`config.mk`:
```
export PLATFORM = asap7
export DESIGN_NAME = stream_demux1xn
export DESIGN_NICKNAME = d
export VERILOG_FILES = /design/src/rtl/demux_pkg.sv /design/src/rtl/demux_slot.sv /design/src/rtl/stream_demux1xn.sv
export SDC_FILE = /design/constraint.sdc
export NUM_CORES = 1
export LEC_CHECK = 0
export BUFFER_PORTS_ARGS = -buffer_cell BUFx3_ASAP7_75t_R
export CAP_MARGIN = 20
export CORE_MARGIN = 1.5
export CORE_UTILIZATION = 50
export CORNER = BC
export CTS_BUF_LIST = BUFx4_ASAP7_75t_R BUFx8_ASAP7_75t_R BUFx16f_ASAP7_75t_R
export DETAILED_ROUTE_END_ITERATION = 6
export PLACE_DENSITY = 0.76
export SYNTH_ARGS = -nofsm -noshare
export SYNTH_HDL_FRONTEND = slang
export SYNTH_HIERARCHICAL = 1
export SYNTH_MINIMUM_KEEP_SIZE = 0
export SYNTH_SLANG_ARGS = --single-unit
```
`constraint.sdc`:
```
# times in ps, capacitances in fF
create_clock -name clk -period 327 [get_ports clk]
set_input_delay 32.7 -clock clk [delete_from_list [all_inputs] [get_ports clk]]
set_output_delay 32.7 -clock clk [all_outputs]
set_load 10 [all_outputs]
```
`src/rtl/demux_pkg.sv`:
```
// Shared defaults and helpers for the 1-to-N stream demultiplexer.
// The drop counter width is fixed; N and W are the default channel count and data width.
package demux_pkg;

   localparam int N_DEF  = 4;
   localparam int W_DEF  = 8;
   localparam int DROP_W = 8;

   // Ceiling log2 for select-width sizing; returns 0 for v <= 1.
   function automatic int clog2_f(input int v);
      int r;
      int x;
      r = 0;
      x = v - 1;
      while (x > 0) begin
         r = r + 1;
         x = x >> 1;
      end
      return r;
   endfunction

endpackage

```
`src/rtl/demux_slot.sv`:
```
// One-entry output register (data + valid) for a single demux channel.
// A load in the same cycle as a drain wins, so back-to-back beats see no bubble.
module demux_slot #(
   parameter int W = 8
) (
   input  logic         clk,
   input  logic         rst_n,
   input  logic         load_i,
   input  logic [W-1:0] data_i,
   input  logic         ready_i,
   output logic         valid_o,
   output logic [W-1:0] data_o,
   output logic         free_o
);

   logic         valid_q;
   logic         valid_d;
   logic [W-1:0] data_q;
   logic [W-1:0] data_d;

   always_comb begin
      valid_d = valid_q;
      data_d  = data_q;
      if (load_i) begin
         valid_d = 1'b1;
         data_d  = data_i;
      end else if (valid_q && ready_i) begin
         valid_d = 1'b0;
      end
   end

   // Data only changes on load, so it stays stable while stalled and after draining.
   always_ff @(posedge clk or negedge rst_n) begin
      if (!rst_n) begin
         valid_q <= 1'b0;
         data_q  <= '0;
      end else begin
         valid_q <= valid_d;
         data_q  <= data_d;
      end
   end

   assign valid_o = valid_q;
   assign data_o  = data_q;
   assign free_o  = ~valid_q | ready_i;

endmodule

```
`src/rtl/stream_demux1xn.sv`:
```
// 1-to-N stream demultiplexer: routes each accepted beat to the channel named by s.
// Beats whose select is out of range are accepted, discarded and counted (saturating).
module stream_demux1xn
   import demux_pkg::*;
#(
   parameter int N  = N_DEF,
   parameter int W  = W_DEF,
   parameter int SW = (clog2_f(N) > 1) ? clog2_f(N) : 1
) (
   input  logic              clk,
   input  logic              rst_n,
   input  logic              en,
   input  logic [SW-1:0]     s,
   input  logic [W-1:0]      i_data,
   input  logic              i_valid,
   output logic              i_ready,
   output logic [N*W-1:0]    m_data,
   output logic [N-1:0]      m_valid,
   input  logic [N-1:0]      m_ready,
   output logic [DROP_W-1:0] drop_cnt
);

   logic [N-1:0]      load;
   logic [N-1:0]      slot_free;
   logic              in_range;
   logic              sel_free;
   logic              accept;
   logic [DROP_W-1:0] drop_q;
   logic [DROP_W-1:0] drop_d;

   // Loop-based decode avoids indexing slot_free with an out-of-range select.
   always_comb begin
      load     = '0;
      in_range = 1'b0;
      sel_free = 1'b0;
      for (int k = 0; k < N; k++) begin
         if (s == SW'(k)) begin
            in_range = 1'b1;
            sel_free = slot_free[k];
         end
      end
      i_ready = en & (~in_range | sel_free);
      accept  = i_valid & i_ready;
      for (int k = 0; k < N; k++) begin
         load[k] = accept & (s == SW'(k));
      end
   end

   always_comb begin
      drop_d = drop_q;
      if (accept && !in_range && (drop_q != {DROP_W{1'b1}})) begin
         drop_d = drop_q + DROP_W'(1);
      end
   end

   always_ff @(posedge clk or negedge rst_n) begin
      if (!rst_n) begin
         drop_q <= '0;
      end else begin
         drop_q <= drop_d;
      end
   end

   assign drop_cnt = drop_q;

   for (genvar k = 0; k < N; k++) begin : g_slot
      demux_slot #(
         .W(W)
      ) u_slot (
         .clk    (clk),
         .rst_n  (rst_n),
         .load_i (load[k]),
         .data_i (i_data),
         .ready_i(m_ready[k]),
         .valid_o(m_valid[k]),
         .data_o (m_data[k*W +: W]),
         .free_o (slot_free[k])
      );
   end

endmodule
```
==> metrics.md <==
| Metric | Value |
|---|---|
| Critical Path Sink Type | `output port` |
| Wire length on M4 | `55 um` |
| Top-area cell type share of the netlist area | `56.3%` |
| Tot GR Track Use | `6.58%` |
| Final global-route overflow total | `0` |
| Die ar. | `99.2 sq um` |
| Horiz. Die Dim | `9.96 um` |
| Simple-gate share of the synthesized area | `17.3%` |
| Synth warn | `36` |
| PortBufs | `54` |
| Final worst path period need | `216 ps` |
| Worst VDD drop | `2.82 mV` |
| RSZ-0062 raised after global routing | `no` |
| TNS Setup | `0 ps` |
| Area grow syn2layout | `33.5%` |
| Sequential area share after synthesis | `56.3%` |
| CTS tree | `built` |
| Pin count of the biggest net entering global routing | `37` |
| Register bit total from synthesis | `36` |
| H-tree level count | `2` |
| # rows | `25` |
| Fmax | `4630 MHz` |
| Cell taking the most area after synthesis | `DFFASRHQNx1` |
| Post-synthesis cell area | `24.2 sq um` |
| Ratio of cells with drive above 1 in the final layout | `52.6%` |
| Fin nets | `283` |
| Routed wire length | `517 um` |
| P_leak | `15.3 nW` |
| Overall Power | `544 uW` |
| Largest family of logic cells by synthesized area | `simple AND/OR/NAND/NOR gates` |
| Global-route wire length before repair | `821 um` |
| Period utilization | `66.0%` |
| Post-synthesis instance total | `172` |
| Initial Utilization | `51.9%` |
| Clock root buffer | `BUFx4` |
| Adder-Cell Fraction of Synth Area | `0%` |
| Max-cap violations | `0` |
| Distinct cell type count after synthesis | `17` |
| Compound-gate portion of the synthesized area | `15.3%` |
| Crit Path Category | `flop to output port` |
| Total CTS buffers | `5` |
| Startpoint Class | `flop` |
| Io pins | `63` |
| Worst-Skew Late Latency | `41 ps` |
| Remaining DRCs | `0` |
| WHS | `5.68 ps` |
| XOR/XNOR Fraction of Synth Area | `0%` |
| Clock-pin slew on the worst setup and hold paths | `17 ps` |
| Avg Cell Area, Syn | `0.141 sq um` |
| Outcome | `finished clean` |
| Core box area | `46.7 sq um` |
| N_diodes | `0` |
| CP Data Arrival Time | `183 ps` |
| Pwr Density | `16800 nW/um^2` |
| Critical path required time | `294 ps` |
| Post-route ant nets | `0` |
| Max FO, Critical Path | `2` |
| Clock Tree Buf Depth | `2` |
| Hold Crit Class | `input port to flop` |
| Post-CTS Setup Repair Bufs | `0` |
| Clk_skew | `1.49 ps` |
| Final hold vios | `0` |
| Vias in the first global route | `1688` |
| DR WL/cell | `1.64 um` |
| Final HPWL DP | `398 um` |
| M2 Wirelength | `185 um` |
| Initial DRT Pass Iterations | `2` |
| WL M3 | `236 um` |
| CTS sink count | `36` |
| Rel. slew slack | `71.1%` |
| RePlAce Congestion | `0.503` |
| Violation count after the first detailed-route iteration | `7` |
| Hold buffers post-CTS | `0` |
| Final Slew Violations | `0` |
| Post_cts resized | `0` |
| Die Height | `9.96 um` |
| Area contributors post-synth | `DFFASRHQNx1 56%, AO21x2 13%, AND2x2 12%` |
| Avg Vias per Cell | `5.43` |
| Endpoints failing setup | `0` |
| Routed vias | `1717` |
| Worst-margin pin slew | `92.5 ps` |
[synthesized netlist by cell type]
| master | number |
|---|---|
| OR2x2 | 4 |
| BUFx2 | 8 |
| DFFASRHQNx1 | 36 |
| INVx1 | 38 |
| AND2x2 | 33 |
| AND4x1 | 1 |
| AND5x1 | 2 |
| AND4x2 | 1 |
| TIEHIx1 | 4 |
| TIELOx1 | 1 |
| AND2x4 | 1 |
| INVx2 | 4 |
| AO21x2 | 32 |
| NAND2x1 | 4 |
| OA211x2 | 1 |
| AO211x2 | 1 |
| AO21x1 | 1 |
[sequential cells by signal (all words and copies together), names as in the netlist]
name,flops
g_slot.u_slot/data_o,32
g_slot.u_slot/valid_o,4
[cell type report]
cell class,instances,area (sq um)
sequential,36,13.6
inverter,42,1.90
tie,44,1.92
clock inverter,3,0.219
multi-input combinational,81,7.89
tap,50,1.46
clock buffer,5,0.510
timing repair buffer,55,4.80
fill,267,14.3
[metrics by stage]
step                      util [%]  cells  worst slack (ps)  cell area [sq um]
after floorplan                  -    211               167               25.9
after global routing          69.3    316               108               32.3
after global placement        67.6    307               157               31.5
after detailed placement      67.6    307               157               31.5
after CTS                     69.2    315               112               32.3
final                         69.3    316               111               32.3
[path summary, 6_finish.rpt]
| kind | startpoint | end | slack [ps] | depth (start not counted) |
|---|---|---|---|---|
| worst min-delay path | m_ready[2] | g_slot[2].u_slot/valid_o | 6 | 3 |
| worst max-delay path | g_slot[3].u_slot/valid_o | i_ready | 111 | 5 |
| worst min register to register | g_slot[1].u_slot/data_o[6] | g_slot[1].u_slot/data_o[6] | 50 | 2 |
| max in group asynchronous | rst_n | g_slot[2].u_slot/valid_o | 293 | 2 |
| worst max register to register | g_slot[2].u_slot/valid_o | g_slot[2].u_slot/valid_o | 158 | 5 |
| min in group asynchronous | rst_n | g_slot[0].u_slot/data_o[6] | 7 | 2 |
[power by group]
part / switching [mW] / total [mW] / internal (mW)
combinational: 0.175 / 0.260 / 0.0849
clock: 0.0600 / 0.101 / 0.0412
sequential: 0.00957 / 0.183 / 0.174
[critical path, cell delays in order (launching register included)]
cell and delay, ps:
DFFASRHQNx1 43, OR2x2 21, AND2x4 15, AO211x2 15
OA211x2 24, BUFx3 21
[kinds of logic after synthesis]
| kind of cell | Yosys count |
|---|---|
| buf+inv | 50 |
| other cells | 5 |
| compound gates | 35 |
| simple gates | 46 |
| flops | 36 |
[cell usage in the layout (no fill, tap or decap), types with 2 or more instances in the layout]
cell type | netlist | final
BUFx3 | 0 | 54
INVx1 | 38 | 38
DFFASRHQNx1 | 36 | 36
TIEHIx1 | 4 | 36
AND2x2 | 33 | 33
AO21x2 | 32 | 32
TIELOx1 | 1 | 8
BUFx4 | 0 | 5
INVx2 | 4 | 5
OR2x2 | 4 | 4
NAND2x1 | 4 | 4
AND5x1 | 2 | 2
[per-layer routing]
layer / GRT usage, % / vias up / share of wire [%]
M7: 0 / - / 0
M3: 12.8 / 120 / 46
M5: 3.17 / 0 / 7.7
M1: - / 649 / -
M4: 3.27 / 42 / 11
M6: 0 / 0 / 0
M2: 13.1 / 906 / 36
No activity file was read; power rests on OpenSTA's default activity.
